$ cat src/rtl/mem_sequencer_if.sv
// mem_sequencer_if: command, matrix-RAM and ALU signals of the memory sequencer.
interface mem_sequencer_if;
    logic        start;
    logic [3:0]  opcode;
    logic [7:0]  adrs;
    logic [15:0] data;
    logic        busy;
    logic        done;
    logic        error;
    logic [7:0]  result;
    logic [7:0]  mem_addr;
    logic [7:0]  mem_wdata;
    logic        mem_we;
    logic [7:0]  mem_rdata;
    logic        alu_start;
    logic [3:0]  alu_op;
    logic        alu_done;

    // Requester side: issues commands and also hosts the RAM and ALU.
    modport master (
        output start, opcode, adrs, data, mem_rdata, alu_done,
        input  busy, done, error, result, mem_addr, mem_wdata, mem_we,
               alu_start, alu_op
    );

    // Sequencer side.
    modport slave (
        input  start, opcode, adrs, data, mem_rdata, alu_done,
        output busy, done, error, result, mem_addr, mem_wdata, mem_we,
               alu_start, alu_op
    );
endinterface

$ cat src/rtl/mem_sequencer.sv
// mem_sequencer: runs one decoded command at a time against the matrix RAM
// (single write, latency-aware read, 16-element clear) or launches the ALU
// and waits for it with a timeout.
module mem_sequencer #(
    parameter int READ_LATENCY = 2,
    parameter int ALU_TIMEOUT  = 255
) (
    input logic            clk,
    input logic            rst,
    mem_sequencer_if.slave bus
);

    typedef enum logic [2:0] {
        IDLE,
        WRITE,
        READ_WAIT,
        CLEAR,
        ALU_WAIT,
        DONE
    } state_t;

    localparam logic [3:0] OP_WRITE   = 4'h1;
    localparam logic [3:0] OP_READ    = 4'h2;
    localparam logic [3:0] OP_CLEAR   = 4'h3;
    localparam logic [7:0] READ_LAST  = 8'(READ_LATENCY);
    localparam logic [7:0] ALU_LAST   = 8'(ALU_TIMEOUT - 1);
    localparam logic [3:0] CLEAR_LAST = 4'hF;

    state_t     state;
    state_t     state_next;
    logic [7:0] cnt;
    logic [3:0] opcode_q;
    logic [7:0] adrs_q;
    logic [7:0] wdata_q;
    logic       error_q;
    logic       error_next;
    logic [7:0] result_q;
    logic       read_ready;
    logic       alu_expired;
    logic       unused_data_hi;

    // Opcodes 0 and 4..7 have no handler and go straight to DONE.
    function automatic state_t dispatch(input logic [3:0] op);
        state_t s;
        if (op == OP_WRITE)
            s = WRITE;
        else if (op == OP_READ)
            s = READ_WAIT;
        else if (op == OP_CLEAR)
            s = CLEAR;
        else if (op[3])
            s = ALU_WAIT;
        else
            s = DONE;
        return s;
    endfunction

    // Only the low byte of the immediate ever reaches the RAM.
    assign unused_data_hi = ^bus.data[15:8];

    // The counter restarts at zero on every state entry, so in READ_WAIT it
    // equals the cycles since the address went out and in ALU_WAIT the
    // cycles since alu_start.
    assign read_ready  = (state == READ_WAIT) && (cnt == READ_LAST);
    assign alu_expired = (state == ALU_WAIT) && (cnt == ALU_LAST);

    // State register.
    always_ff @(posedge clk) begin
        if (rst)
            state <= IDLE;
        else
            state <= state_next;
    end

    // Next-state and completion-status decode; alu_done beats the timeout.
    always_comb begin
        state_next = state;
        error_next = 1'b0;
        case (state)
            IDLE: begin
                if (bus.start) begin
                    state_next = dispatch(bus.opcode);
                    error_next = (dispatch(bus.opcode) == DONE);
                end
            end
            WRITE:     state_next = DONE;
            READ_WAIT: if (read_ready) state_next = DONE;
            CLEAR:     if (cnt[3:0] == CLEAR_LAST) state_next = DONE;
            ALU_WAIT: begin
                if (bus.alu_done) begin
                    state_next = DONE;
                end else if (alu_expired) begin
                    state_next = DONE;
                    error_next = 1'b1;
                end
            end
            DONE:      state_next = IDLE;
            default:   state_next = IDLE;
        endcase
    end

    // Shared cycle/element counter; CLEAR leaves at 15 so it never wraps.
    always_ff @(posedge clk) begin
        if (rst)
            cnt <= '0;
        else if (state_next != state)
            cnt <= '0;
        else if (state == READ_WAIT || state == CLEAR || state == ALU_WAIT)
            cnt <= cnt + 8'd1;
    end

    // Command capture, only for a start accepted in IDLE.
    always_ff @(posedge clk) begin
        if (rst) begin
            opcode_q <= '0;
            adrs_q   <= '0;
            wdata_q  <= '0;
        end else if (state == IDLE && bus.start) begin
            opcode_q <= bus.opcode;
            adrs_q   <= bus.adrs;
            wdata_q  <= bus.data[7:0];
        end
    end

    // Status registers: error refreshes on each entry to DONE, result on
    // each completed read; both hold in between.
    always_ff @(posedge clk) begin
        if (rst) begin
            error_q  <= 1'b0;
            result_q <= '0;
        end else begin
            if (state != DONE && state_next == DONE)
                error_q <= error_next;
            if (read_ready)
                result_q <= bus.mem_rdata;
        end
    end

    // Moore outputs decoded from the state and captured command.
    always_comb begin
        bus.busy      = 1'b0;
        bus.done      = 1'b0;
        bus.mem_addr  = '0;
        bus.mem_wdata = '0;
        bus.mem_we    = 1'b0;
        bus.alu_start = 1'b0;
        bus.alu_op    = '0;
        case (state)
            WRITE: begin
                bus.busy      = 1'b1;
                bus.mem_we    = 1'b1;
                bus.mem_addr  = adrs_q;
                bus.mem_wdata = wdata_q;
            end
            READ_WAIT: begin
                bus.busy     = 1'b1;
                bus.mem_addr = adrs_q;
            end
            CLEAR: begin
                bus.busy     = 1'b1;
                bus.mem_we   = 1'b1;
                bus.mem_addr = {2'b00, adrs_q[5:4], cnt[3:0]};
            end
            ALU_WAIT: begin
                bus.busy      = 1'b1;
                bus.alu_op    = opcode_q;
                bus.alu_start = (cnt == 8'd0);
            end
            DONE:    bus.done = 1'b1;
            default: ;
        endcase
    end

    assign bus.error  = error_q;
    assign bus.result = result_q;

    // Pulse-shape and write-enable sanity properties.
    property p_done_single;
        @(posedge clk) disable iff (rst) bus.done |=> !bus.done;
    endproperty
    property p_alu_start_single;
        @(posedge clk) disable iff (rst) bus.alu_start |=> !bus.alu_start;
    endproperty
    property p_we_only_busy;
        @(posedge clk) disable iff (rst) bus.mem_we |-> bus.busy;
    endproperty

    a_done_single:      assert property (p_done_single);
    a_alu_start_single: assert property (p_alu_start_single);
    a_we_only_busy:     assert property (p_we_only_busy);

endmodule

$ cat src/flat_wrapper.sv
// flat-port wrapper written by rule: the top's interface ports become plain ports
module mem_sequencer_flat 
#(
    parameter int READ_LATENCY = 2,
    parameter int ALU_TIMEOUT  = 255
)
  (clk, rst, bus_start, bus_opcode, bus_adrs, bus_data, bus_mem_rdata, bus_alu_done, bus_busy, bus_done, bus_error, bus_result, bus_mem_addr, bus_mem_wdata, bus_mem_we, bus_alu_start, bus_alu_op);
  mem_sequencer_if bus_i ();
  input logic clk;
  input logic rst;
  input wire logic [$bits(bus_i.start)-1:0] bus_start;
  input wire logic [$bits(bus_i.opcode)-1:0] bus_opcode;
  input wire logic [$bits(bus_i.adrs)-1:0] bus_adrs;
  input wire logic [$bits(bus_i.data)-1:0] bus_data;
  input wire logic [$bits(bus_i.mem_rdata)-1:0] bus_mem_rdata;
  input wire logic [$bits(bus_i.alu_done)-1:0] bus_alu_done;
  output wire logic [$bits(bus_i.busy)-1:0] bus_busy;
  output wire logic [$bits(bus_i.done)-1:0] bus_done;
  output wire logic [$bits(bus_i.error)-1:0] bus_error;
  output wire logic [$bits(bus_i.result)-1:0] bus_result;
  output wire logic [$bits(bus_i.mem_addr)-1:0] bus_mem_addr;
  output wire logic [$bits(bus_i.mem_wdata)-1:0] bus_mem_wdata;
  output wire logic [$bits(bus_i.mem_we)-1:0] bus_mem_we;
  output wire logic [$bits(bus_i.alu_start)-1:0] bus_alu_start;
  output wire logic [$bits(bus_i.alu_op)-1:0] bus_alu_op;
  assign bus_i.start = bus_start;
  assign bus_i.opcode = bus_opcode;
  assign bus_i.adrs = bus_adrs;
  assign bus_i.data = bus_data;
  assign bus_i.mem_rdata = bus_mem_rdata;
  assign bus_i.alu_done = bus_alu_done;
  assign bus_busy = bus_i.busy;
  assign bus_done = bus_i.done;
  assign bus_error = bus_i.error;
  assign bus_result = bus_i.result;
  assign bus_mem_addr = bus_i.mem_addr;
  assign bus_mem_wdata = bus_i.mem_wdata;
  assign bus_mem_we = bus_i.mem_we;
  assign bus_alu_start = bus_i.alu_start;
  assign bus_alu_op = bus_i.alu_op;
  mem_sequencer #(.READ_LATENCY(READ_LATENCY), .ALU_TIMEOUT(ALU_TIMEOUT)) u_core (.clk(clk), .rst(rst), .bus(bus_i));
endmodule
$ cat config.mk
export PLATFORM = asap7
export DESIGN_NAME = mem_sequencer_flat
export DESIGN_NICKNAME = d
export VERILOG_FILES = /design/src/rtl/mem_sequencer_if.sv /design/src/rtl/mem_sequencer.sv /design/src/flat_wrapper.sv
export SDC_FILE = /design/constraint.sdc
export NUM_CORES = 1
export LEC_CHECK = 0
export BUFFER_PORTS_ARGS = -buffer_cell BUFx2_ASAP7_75t_R
export CORE_ASPECT_RATIO = 0.9
export CORE_UTILIZATION = 41
export CORNER = BC
export CTS_CLUSTER_DIAMETER = 8
export DETAILED_ROUTE_END_ITERATION = 12
export PLACE_DENSITY = 0.79
export SLEW_MARGIN = 5
export SYNTH_ARGS = -nofsm -noshare
export SYNTH_HDL_FRONTEND = slang
export SYNTH_SLANG_ARGS = --single-unit
$ cat constraint.sdc
# times in ps, capacitances in fF
create_clock -name clk -period 221 [get_ports clk]
set_input_delay 44.2 -clock clk [delete_from_list [all_inputs] [get_ports clk]]
set_output_delay 44.2 -clock clk [all_outputs]
set_load 1 [all_outputs]
# Yosys cells after proc, flatten, opt, wreduce, memory -nomap -nowiden
# Cells that the tools add are included.
# Widths: inputs -> output; s select.
[classes] n_addsub=1 mul=0 div_mod_pow=0 n_lt_le_gt_ge=0 n_eq_ne=15 shift=0 muxes=23 bitwise_logic=0 n_reduce_logical=12
[op_table] cell="$mux 3" count=10
[op_table] cell="$pmux 8 s2" count=1
[op_table] cell="$pmux 3 s5" count=1
[op_table] cell="$eq 3x3->1 const B" count=4
[op_table] cell="$add 8x1->8 const B" count=1
[op_table] cell="$eq 4x2->1 const B" count=2
[op_table] cell="$eq 8x2->1 const B" count=1
[op_table] cell="$eq 8x8->1 const B" count=1
[op_table] cell="$logic_not 8->1" count=1
[op_table] cell="$mux 1" count=8
[op_table] cell="$mux 8" count=1
[op_table] cell="$eq 3x2->1 const B" count=2
[op_table] cell="$reduce_or 2->1" count=3
[op_table] cell="$eq 4x1->1 const B" count=1
[op_table] cell="$eq 4x4->1 const B" count=1
[op_table] cell="$logic_and 1x1->1" count=4
[op_table] cell="$mux 4" count=1
[op_table] cell="$reduce_or 4->1" count=1
[op_table] cell="$eq 3x1->1 const B" count=1
[op_table] cell="$logic_not 3->1" count=1
[op_table] cell="$ne 3x3->1" count=1
[op_table] cell="$ne 3x3->1 const B" count=1
[op_table] cell="$logic_or 1x1->1" count=2
[op_table] cell="$pmux 1 s2" count=1
[totals] register_bits=40 latchBits=0 mem_bits_rw=0 romBits=0 inputBits=40 output_inout_bits=33 word_cells=58 memories=0

# Depth between registers and ports, before layout
# Gate-level depths: netlist (run 1).
[logic_depth] word_depth=9 ltp_mapped=9 mapped_depth_nobuf=6

# Worst setup path before layout (run 1)
# No wires, ideal clock.
[synth_timing] path_kind="reg2reg" from="reg u_core.cnt[3]" to="reg u_core.cnt[6]" setup_time_ps=10.1 arrival_ps=224.3 required_time_ps=210.9 setup_slack_ps=-13.4 path_stages_with_launch=8 path_buffers=1 period_less_slack_ps=234.4 cell_sequence="DFFHQNx1 BUFx6f OR3x2 OR3x1 OR5x1 AND3x2 OA221x2 OA211x2"
[synth_between] elab_chain_len=7 word_cells_on_any_way=13 cone_classes="1 x add/sub; 4 x eq/ne; 5 x mux; 3 x reduce/logical"
[synth_lines] element="from (decl)" line="mem_sequencer.sv:31" text="logic [7:0] cnt;"
[synth_lines] element="from (signal assigned)" line="mem_sequencer.sv:109" text="cnt <= cnt + 8'd1;"
[synth_lines] element="$eq 8x8->1" line="mem_sequencer.sv:65" text="assign alu_expired = (state == ALU_WAIT) && (cnt == ALU_LAST);"
[synth_lines] element="$logic_and 1x1->1" line="mem_sequencer.sv:65"
[synth_lines] element="$mux 3" line="mem_sequencer.sv:92" text="end else if (alu_expired) begin"
[synth_lines] element="$mux 3" line="mem_sequencer.sv:90" text="if (bus.alu_done) begin"
[synth_lines] element="$pmux 3 s5" line="mem_sequencer.sv:79" text="case (state)"
[synth_lines] element="$ne 3x3->1" line="mem_sequencer.sv:106" text="else if (state_next != state)"
[synth_lines] element="$reduce_or 2->1 (no line)"
# Parallel ways exist; a longest one is shown, timed or not.
# A chain may end at the register's enable or synchronous reset.

# Worst setup path in the final report (run 1)
[layout_timing] from="reg u_core.state[1]" to="out bus_mem_addr[0]"
[layout_between] elab_chain_len=3 word_cells_on_any_way=5 cone_classes="3 x eq/ne; 1 x mux; 1 x reduce/logical"
[layout_lines] element="from (decl)" line="mem_sequencer.sv:29" text="state_t state;"
[layout_lines] element="from (signal assigned)" line="mem_sequencer.sv:72" text="state <= state_next;"
[layout_lines] element="$eq 3x1->1 or $eq 3x2->1 (tied branches)" line="mem_sequencer.sv:148" text="case (state)"
[layout_lines] element="$reduce_or 2->1 (no line)"
[layout_lines] element="$pmux 8 s2 (*)" line="mem_sequencer.sv:148"
[layout_lines] element="to (decl)" line="flat_wrapper.sv:21" text="output wire logic [$bits(bus_i.mem_addr)-1:0] bus_mem_addr;"
# Every way passes the cells marked *; elsewhere a longest branch is shown, timed or not.

==> results of run 1 <==
==> final cells by class <==
class / instances / area share (%)
inverters: 18 / 2.09
well taps: 58 / 4.32
clock inverters: 1 / 0.261
flip-flops and latches: 40 / 29.9
clock buffers: 7 / 2.12
repair buffers: 95 / 20.0
multi-input cells: 152 / 41.3
==> per-stage QoR <==
stage | instances | util (%) | total power [mW]
detailed placement | 356 | 52.2 | 0.493
floorplan | 230 | - | 0.456
global placement | 356 | 52.2 | 0.492
CTS | 369 | 54.8 | 0.691
global route | 371 | 55.4 | 0.716
finish | 371 | 55.4 | 0.697
==> worst min-delay path by stage <==
stage                                     from                         endpoint  slack, ps  cells after the start
6_report                                   rst    u_core.bus.error$_SDFFE_PP0P_         16                      2
3_3_place_gp   u_core.opcode_q[3]$_SDFFE_PP0P_  u_core.opcode_q[3]$_SDFFE_PP0P_         42                      1
5_1_grt                                    rst    u_core.bus.error$_SDFFE_PP0P_         16                      2
2_1_floorplan  u_core.opcode_q[3]$_SDFFE_PP0P_  u_core.opcode_q[3]$_SDFFE_PP0P_         41                      1
4_1_cts                                    rst    u_core.bus.error$_SDFFE_PP0P_         16                      2
3_5_place_dp   u_core.opcode_q[3]$_SDFFE_PP0P_  u_core.opcode_q[3]$_SDFFE_PP0P_         42                      1
==> power by group <==
part	leakage (nW)	switching (mW)	internal, mW
logic	19.6	0.0863	0.0964
registers	6.60	0.0186	0.303
clock network	0.756	0.0968	0.0962
total	27.0	0.202	0.495
==> cells by family (layout without fill, tap and decap cells) <==
| kind of cell | after synthesis | in the layout | share of synthesized area [%] |
|---|---|---|---|
| DFF | 40 | 40 | 38.5 |
| buffers and inverters | 38 | 121 | 9.28 |
| xor gates and xnor gates | 2 | 2 | 1.06 |
| and+or+nand+nor | 91 | 91 | 28.3 |
| AOI/OAI and AO/OA | 59 | 59 | 22.8 |
==> Yosys cell counts (2+ instances only) <==
cell type / instances / share of area (%)
NOR2x1_ASAP7_75t_R: 22 / 6.3
NAND2x1_ASAP7_75t_R: 31 / 8.9
OA21x2_ASAP7_75t_R: 3 / 1.0
BUFx3_ASAP7_75t_R: 4 / 1.2
OR3x2_ASAP7_75t_R: 2 / 0.67
OAI21x1_ASAP7_75t_R: 5 / 1.9
AND3x1_ASAP7_75t_R: 9 / 2.6
OR5x1_ASAP7_75t_R: 2 / 0.77
AO21x1_ASAP7_75t_R: 12 / 3.5
OR3x1_ASAP7_75t_R: 4 / 1.2
OR2x2_ASAP7_75t_R: 3 / 0.87
DFFHQNx1_ASAP7_75t_R: 40 / 38
AND4x1_ASAP7_75t_R: 3 / 1.0
INVx1_ASAP7_75t_R: 18 / 2.6
AOI21x1_ASAP7_75t_R: 2 / 0.77
AOI211x1_ASAP7_75t_R: 2 / 1.2
OAI22x1_ASAP7_75t_R: 4 / 1.9
BUFx6f_ASAP7_75t_R: 5 / 2.4
AND2x2_ASAP7_75t_R: 6 / 1.7
OA211x2_ASAP7_75t_R: 29 / 11
OR3x4_ASAP7_75t_R: 3 / 1.3
BUFx2_ASAP7_75t_R: 9 / 2.2
OR4x2_ASAP7_75t_R: 2 / 0.77
==> worst max-delay path: stages (launching register included) <==
cell	delay (ps)
DFFHQNx2_ASAP7_75t_R	47
INVx2_ASAP7_75t_R	9
BUFx4f_ASAP7_75t_R	17
NAND2x2_ASAP7_75t_R	11
OA21x2_ASAP7_75t_R	27
OAI22x1_ASAP7_75t_R	14
BUFx3_ASAP7_75t_R	16
==> layer usage <==
| metal | up-vias | part of all wire (%) |
|---|---|---|
| M1 | 953 | - |
| M2 | 1225 | 42 |
| M3 | 135 | 44 |
| M4 | 29 | 9.7 |
| M5 | 0 | 4.3 |
| M6 | 0 | 0 |
| M7 | - | 0 |
==> cells in the final DEF, fill, tap and decap left out, drive strengths merged, types with 2 or more instances in the layout <==
cell type / instances
BUF: 102
DFFHQN: 40
NAND2: 32
OA211: 29
NOR2: 22
INV: 19
AO21: 12
AND3: 10
OR3: 9
AND2: 6
OAI21: 5
OAI22: 4
AND4: 4
OR2: 3
OA21: 3
OR4: 2
OR5: 2
AOI211: 2
AOI21: 2
==> sequential cells by signal, indices dropped and copies added, names as in the netlist <==
name and count:
u_core.cnt 8, u_core.bus.error 1, u_core.bus.result 8, u_core.adrs_q 8, u_core.wdata_q 8, u_core.state 3, u_core.opcode_q 4
==> timing repair <==
| item | CTS | global route |
|---|---|---|
| resized for setup | 19 | 6 |
| setup buffers | 5 | 2 |
| endpoints found under the setup margin | 14 | 24 |
| hold buffers | 0 | 0 |
| pin swaps | 5 | 3 |
| hold endpoints to repair | 0 | 0 |
==> impl_summary.txt, run 1 <==
----------------------------------------------------
[Global route]
  M3 Track Usage GR ... between 10% and 20%
  Overall global routing resource usage ... ~7%
  Vias in the first global route ... around 2200
  Global routing M4 resource utilization ... ~2.9%
  Final global-route overflow total ... 0
  Layer carrying the most global-route usage ... M2
  Largest net degree at the start of global routing ... 40
  Wire length of the first global-routing pass ... 1.03 mm
  M2 Track Usage GR ... 16.1%

[Placed design]
  Last weighted congestion value of the routability-driven placer ... 0.504
  Instance area at placement ... around 37 um^2
  Worst slack, placed ... between 6 and 7 ps
  Number of input and output port buffers inserted ... 64
  Half-perimeter wire length after detailed placement ... a little under 500 um

[Pwr]
  Areal power density over the cells ... 17800 nW/um^2
  Peak supply drop ... 5390 uV
  Static leakage power ... between 20 and 30 nW

[Flow run]
  Max-capacitance violation count ... 0

[STA]
  Min cycle time layout ... approximately 230 ps
  Actual transition at the worst max-transition pin ... between 40 and 50 ps
  Share of the clock period used by the worst path after layout ... 103%
  Worst hold-check slack ... between 15 and 20 ps
  Highest Clock Rate ... 4380 MHz
  Worst clock skew ... roughly 3.4 ps
  Worst-case setup margin in the final layout ... -7.52 ps
  Number of max-slew violations in the final report ... 0
  Final setup violating endpoints ... 18
  Final Hold Viols ... 0
  Setup repair after global routing missed its margin ... true
  Setup total negative slack ... -54.9 ps
  Worst slew margin ... 84.5%

[Layout]
  Final Net Count ... 352
  Share of cells above drive strength 1 ... around 54%
  Final design instance area without fill ... ~39 um^2
  Count of antenna diodes in the layout ... 0
  Area of the multi-input gates ... approximately 16 um^2
  Storage element area ... 11.7 um^2
  Relative area change from synthesis to final layout ... 29.1%
  Fillcell total ... approximately 360

[Clock tree]
  Clock tree from TritonCTS ... done
  Root Buffer Master ... BUFx2_ASAP7_75t_R
  H-tree Lvls ... 2
  Clk Latency, worst-skew pair ... 40 ps
  Number of clock sinks ... 40
  Reg clk slew, reported paths ... 29 ps
  TritonCTS Buffers ... 5
  Maximum number of buffers from clock root to sink ... 2

[Hold path]
  Worst min-delay path class ... input port to flip-flop

[Logic synthesis]
  Seq cells post-synth ... 40
  Number of warnings printed during yosys synthesis ... 1
  Post-synthesis net count ... 270
  Post-Syn Area per Cell ... 0.132 um^2
  Primary flip-flop cell chosen by synthesis mapping ... DFFHQNx1_ASAP7_75t_R
  Share of synthesized registers carrying an async set or reset ... 0%
  Portion of the post-synthesis area used by sequential elements ... about two fifths
  Netlist cell types ... 33
  Gate count of the mapped netlist ... between 200 and 250
  Total standard cell area after synthesis ... slightly above 30 um^2

[Worst setup path]
  CP Class ... flip-flop to output port
  Data required time at the worst endpoint ... 177 ps
  Cell count of the worst reg-to-reg path ... 8
  Largest driver fanout on the critical path ... 6
  Arrival time at the worst endpoint ... ~180 ps
  Startpoint of the worst register-to-register path ... u_core.state[2]$_SDFF_PP0_
  Element type at the critical path end ... output port
  Startpoint type of the worst setup path ... flip-flop
  Reg-to-reg critical path endpoint ... u_core.cnt[3]$_SDFFE_PP0P_
  Worst reg-to-reg setup slack ... about 3 ps
  Worst setup endpoint ... bus_mem_addr[0]
  CP startpoint ... u_core.state[1]$_SDFF_PP0_

[Drt]
  Routed length on M4 ... a little over 60 um
  DR vias/cell ... 6.31
  # DRC ... 0
  Total wire length after detailed routing ... approximately 630 um
  Detailed-routing iteration count for the pre-antenna-repair pass ... 3
  Final ANT Viol Nets ... 0
  Via count of the routed design ... roughly 2300
  Routed len/inst ... about 1.7 um
  Routed M2 length ... about 260 um
  M3 WL post-DR ... between 200 and 300 um
  Iteration-0 DRC count of the detailed router ... 48

[Run status]
  Status ... complete, but fails checks
  Violations in the final reports ... setup timing

[Floorplanning]
  Io pins ... 73
  Number of standard-cell rows in the floorplan ... 29
  Floorplan die height ... approximately 10 um
  DIE AREA ... 112 um^2
  Initial Utilization ... ~43%
  Die boundary width ... around 11 um
  Core ar. ... just over 70 um^2

----------------------------------------------------
No activity file was read; power rests on OpenSTA's default activity.
==> run 2: changes to the inputs <==
--- a/config.mk
+++ b/config.mk
@@ -8,9 +8,9 @@
 export BUFFER_PORTS_ARGS = -buffer_cell BUFx2_ASAP7_75t_R
 export CORE_ASPECT_RATIO = 0.9
-export CORE_UTILIZATION = 41
+export CORE_UTILIZATION = 45
 export CORNER = BC
 export CTS_CLUSTER_DIAMETER = 8
 export DETAILED_ROUTE_END_ITERATION = 12
-export PLACE_DENSITY = 0.79
+export PLACE_DENSITY = 0.81
 export SLEW_MARGIN = 5
 export SYNTH_ARGS = -nofsm -noshare
==> constraint.sdc (replaced) <==
# times in ps, capacitances in fF
create_clock -name clk -period 221 [get_ports clk]
set_input_delay 11.05 -clock clk [delete_from_list [all_inputs] [get_ports clk]]
set_output_delay 11.05 -clock clk [all_outputs]
set_load 1 [all_outputs]
==> run 2 against run 1 <==
The run now ends clean. Non-clock buffer count rose by 42. Sequential power is essentially flat. Die area decreased by 7.2%. Flip-flop and latch count did not move. Wire length up 5.9%. Critical endpoint is now u_core.cnt[2]$_SDFFE_PP0P_. Clock skew shrank 0.14 ps. Clock power fell by 16%. First-iteration DRC count is 4.2% lower. Final cell count increased by 11%. Power is 4.6% lower. Hold slack got worse by 14 ps.
==> impl_summary.txt, run 2 (same netlist as run 1, synthesis figures left out) <==
----------------------------------------------------
[Layout]
  Most used cells in the layout excluding fill and tap cells ... 120 x BUFx2_ASAP7_75t_R, 40 x DFFHQNx1_ASAP7_75t_R, 31 x NAND2x1_ASAP7_75t_R
  Share of cells above drive strength 1 ... ~56%
  Relative area change from synthesis to final layout ... 35.2%
  Count of antenna diodes in the layout ... 0
  Final Net Count ... 394
  Leading cell type in the layout, fill and taps excluded ... BUFx2_ASAP7_75t_R
  Number of non-filler instances in the completed layout ... approximately 400

[Global route]
  Vias in the first global route ... roughly 2400
  Largest net degree at the start of global routing ... 29
  Wire length of the first global-routing pass ... between 1 and 1.5 mm
  Overall global routing resource usage ... about 7.5%
  Final global-route overflow total ... 0

[STA]
  Setup repair after global routing missed its margin ... false
  Highest Clock Rate ... approximately 4700 MHz
  Actual transition at the worst max-transition pin ... ~110 ps
  Worst clock skew ... around 3.3 ps
  Setup total negative slack ... 0 ps
  Min cycle time layout ... ~210 ps
  Worst slew margin ... between 60% and 70%
  Final Hold Viols ... 0
  Share of the clock period used by the worst path after layout ... between 90% and 100%
  Final setup violating endpoints ... 0
  Worst-case setup margin in the final layout ... ~9 ps
  Number of max-slew violations in the final report ... 0

[Pwr]
  Static leakage power ... 26.8 nW
  Areal power density over the cells ... ~16000 nW/um^2
  Peak supply drop ... 5340 uV
  Combinational share of power ... around 27%
  Internal cell power ... roughly 0.47 mW
  Switching Share ... about 29%
  Register share of total power ... 48.2%
  Portion of total power attributed to the clock network ... between 20% and 30%
  Switching power total ... 0.195 mW

[Run status]
  Status ... completed

[Placed design]
  Number of input and output port buffers inserted ... 64
  Half-perimeter wire length after detailed placement ... approximately 460 um
  Last weighted congestion value of the routability-driven placer ... 0.504
  Post-placement cell count ... approximately 350
  Worst slack, placed ... 4.64 ps

[Drt]
  Total wire length after detailed routing ... about 660 um
  Routed M2 length ... between 200 and 300 um
  DR vias/cell ... around 6
  Iteration-0 DRC count of the detailed router ... 46
  Via count of the routed design ... between 2000 and 3000
  Final ANT Viol Nets ... 0
  Detailed-routing iteration count for the pre-antenna-repair pass ... 4
  # DRC ... 0
  Routed length on M4 ... ~73 um
  Routed len/inst ... roughly 1.6 um
  M3 WL post-DR ... 308 um

[Worst setup path]
  Startpoint type of the worst setup path ... flip-flop
  Largest driver fanout on the critical path ... 5
  CP Cell Sequence ... OR3x2 -> OR3x1 -> OR5x1 -> AND3x2 -> OA221x2 -> BUFx3 -> AND2x2
  Top cell family by delay on the critical path ... simple AND/OR/NAND/NOR gates
  CP startpoint ... u_core.cnt[2]$_SDFFE_PP0P_
  Arrival time at the worst endpoint ... 255 ps
  Biggest cell delay along the critical path ... between 40 and 50 ps
  CP Class ... flip-flop to flip-flop
  Reg-to-reg critical path endpoint ... u_core.cnt[2]$_SDFFE_PP0P_
  Worst reg-to-reg setup slack ... ~9.1 ps
  Startpoint of the worst register-to-register path ... u_core.cnt[2]$_SDFFE_PP0P_
  Cell count of the worst reg-to-reg path ... 7
  Element type at the critical path end ... flip-flop
  Crit path buffers/inverters ... 1
  Data required time at the worst endpoint ... around 260 ps
  CP max-delay cell ... DFFHQNx1_ASAP7_75t_R

[Clock tree]
  Reg clk slew, reported paths ... around 27 ps
  H-tree Lvls ... 2
  Clk Latency, worst-skew pair ... roughly 40 ps
  Buffers inserted during post-CTS setup optimization ... 0
  TritonCTS Buffers ... 5
  Clock tree from TritonCTS ... done
  Number of clock sinks ... 40
  Maximum number of buffers from clock root to sink ... 2
  Root Buffer Master ... BUFx2_ASAP7_75t_R

[Flow run]
  Max-capacitance violation count ... 0

[Floorplanning]
  Die boundary width ... around 11 um
  Floorplan die height ... a little under 10 um
  Io pins ... 73
  Core ar. ... 64.9 um^2
  Initial Utilization ... a little under half
  Number of standard-cell rows in the floorplan ... 28
  DIE AREA ... roughly 100 um^2

[Hold path]
  End point of the most critical hold path ... u_core.adrs_q[1]$_SDFFE_PP0P_
  Worst min-delay path class ... input port to flip-flop
  Worst hold path depth ... 3
  Hold path start ... bus_adrs[1]

----------------------------------------------------
[run 2: cell count changes in the layout (fill, tap and decap cells not counted), moves of 2 or more]
cell / delta
BUFx6f_ASAP7_75t_R: -5
INVx1_ASAP7_75t_R: +2
BUFx2_ASAP7_75t_R: +60
NOR2x2_ASAP7_75t_R: -2
NAND2x2_ASAP7_75t_R: -4
NOR2x1_ASAP7_75t_R: +2
DFFHQNx1_ASAP7_75t_R: +2
NAND2x1_ASAP7_75t_R: +4
INVx2_ASAP7_75t_R: -2
DFFHQNx2_ASAP7_75t_R: -2
BUFx3_ASAP7_75t_R: -11
[run 2: metal layers]
layer  vias up  track usage [%]  part of all wire [%]
M1        1037                -                     -
M2        1317             16.4                    38
M3         135             14.3                    46
M4          34             3.47                    11
M5           0             2.82                   4.4
M6           0                0                     0
M7           -                0                     0
[run 2: how the worst max path moves through the flow]
stage	cells past startpoint	to	slack, ps
CTS	7	u_core.cnt[2]$_SDFFE_PP0P_	9
global placement	6	u_core.cnt[6]$_SDFFE_PP0P_	8
floorplan	7	u_core.cnt[6]$_SDFFE_PP0P_	-12
global route	6	bus_mem_addr[1]	2
finish	7	u_core.cnt[2]$_SDFFE_PP0P_	9
detailed placement	6	u_core.cnt[6]$_SDFFE_PP0P_	5
[run 2: what timing repair did]
item                                   in CTS  in global routing
setup endpoints to repair                   0                  0
resized for setup                           0                  0
endpoints found under the hold margin      32                 16
hold buffers                               34                 16
[run 2: cell type report]
cell class              instances  area [um^2]
repair buffers                137         10.3
inverters                      18        0.787
well taps                      56         1.63
multi-input cells             152         15.8
clock inverters                 1       0.0729
clock buffers                   7        0.671
flip-flops and latches         40         11.7
fillers                       329         23.9
[run 2: metrics by stage]
stage / util [%] / power, mW / hold slack, ps / cell area, um^2
2_1_floorplan: - / 0.456 / 22.1 / 30.3
3_3_place_gp: 56.4 / 0.492 / 27.3 / 36.6
3_5_place_dp: 56.4 / 0.493 / 27.8 / 36.6
4_1_cts: 61.3 / 0.660 / 0.193 / 39.8
5_1_grt: 63.1 / 0.683 / 0.328 / 41.0
6_report: 63.1 / 0.665 / 1.95 / 41.0
[run 2: worst min-delay path, delay by kind of cell]
family | cells | cell delay (ps)
compound gates | 1 | 21
buf+inv | 2 | 22
[run 2: power by group through the flow]
stage / clock, mW / sequential [mW] / combinational [mW]
after floorplan: 0 / 0.328 / 0.128
after global placement: 0 / 0.331 / 0.161
after detailed placement: 0 / 0.331 / 0.162
after CTS: 0.163 / 0.321 / 0.176
after global routing: 0.171 / 0.322 / 0.190
final: 0.162 / 0.321 / 0.182
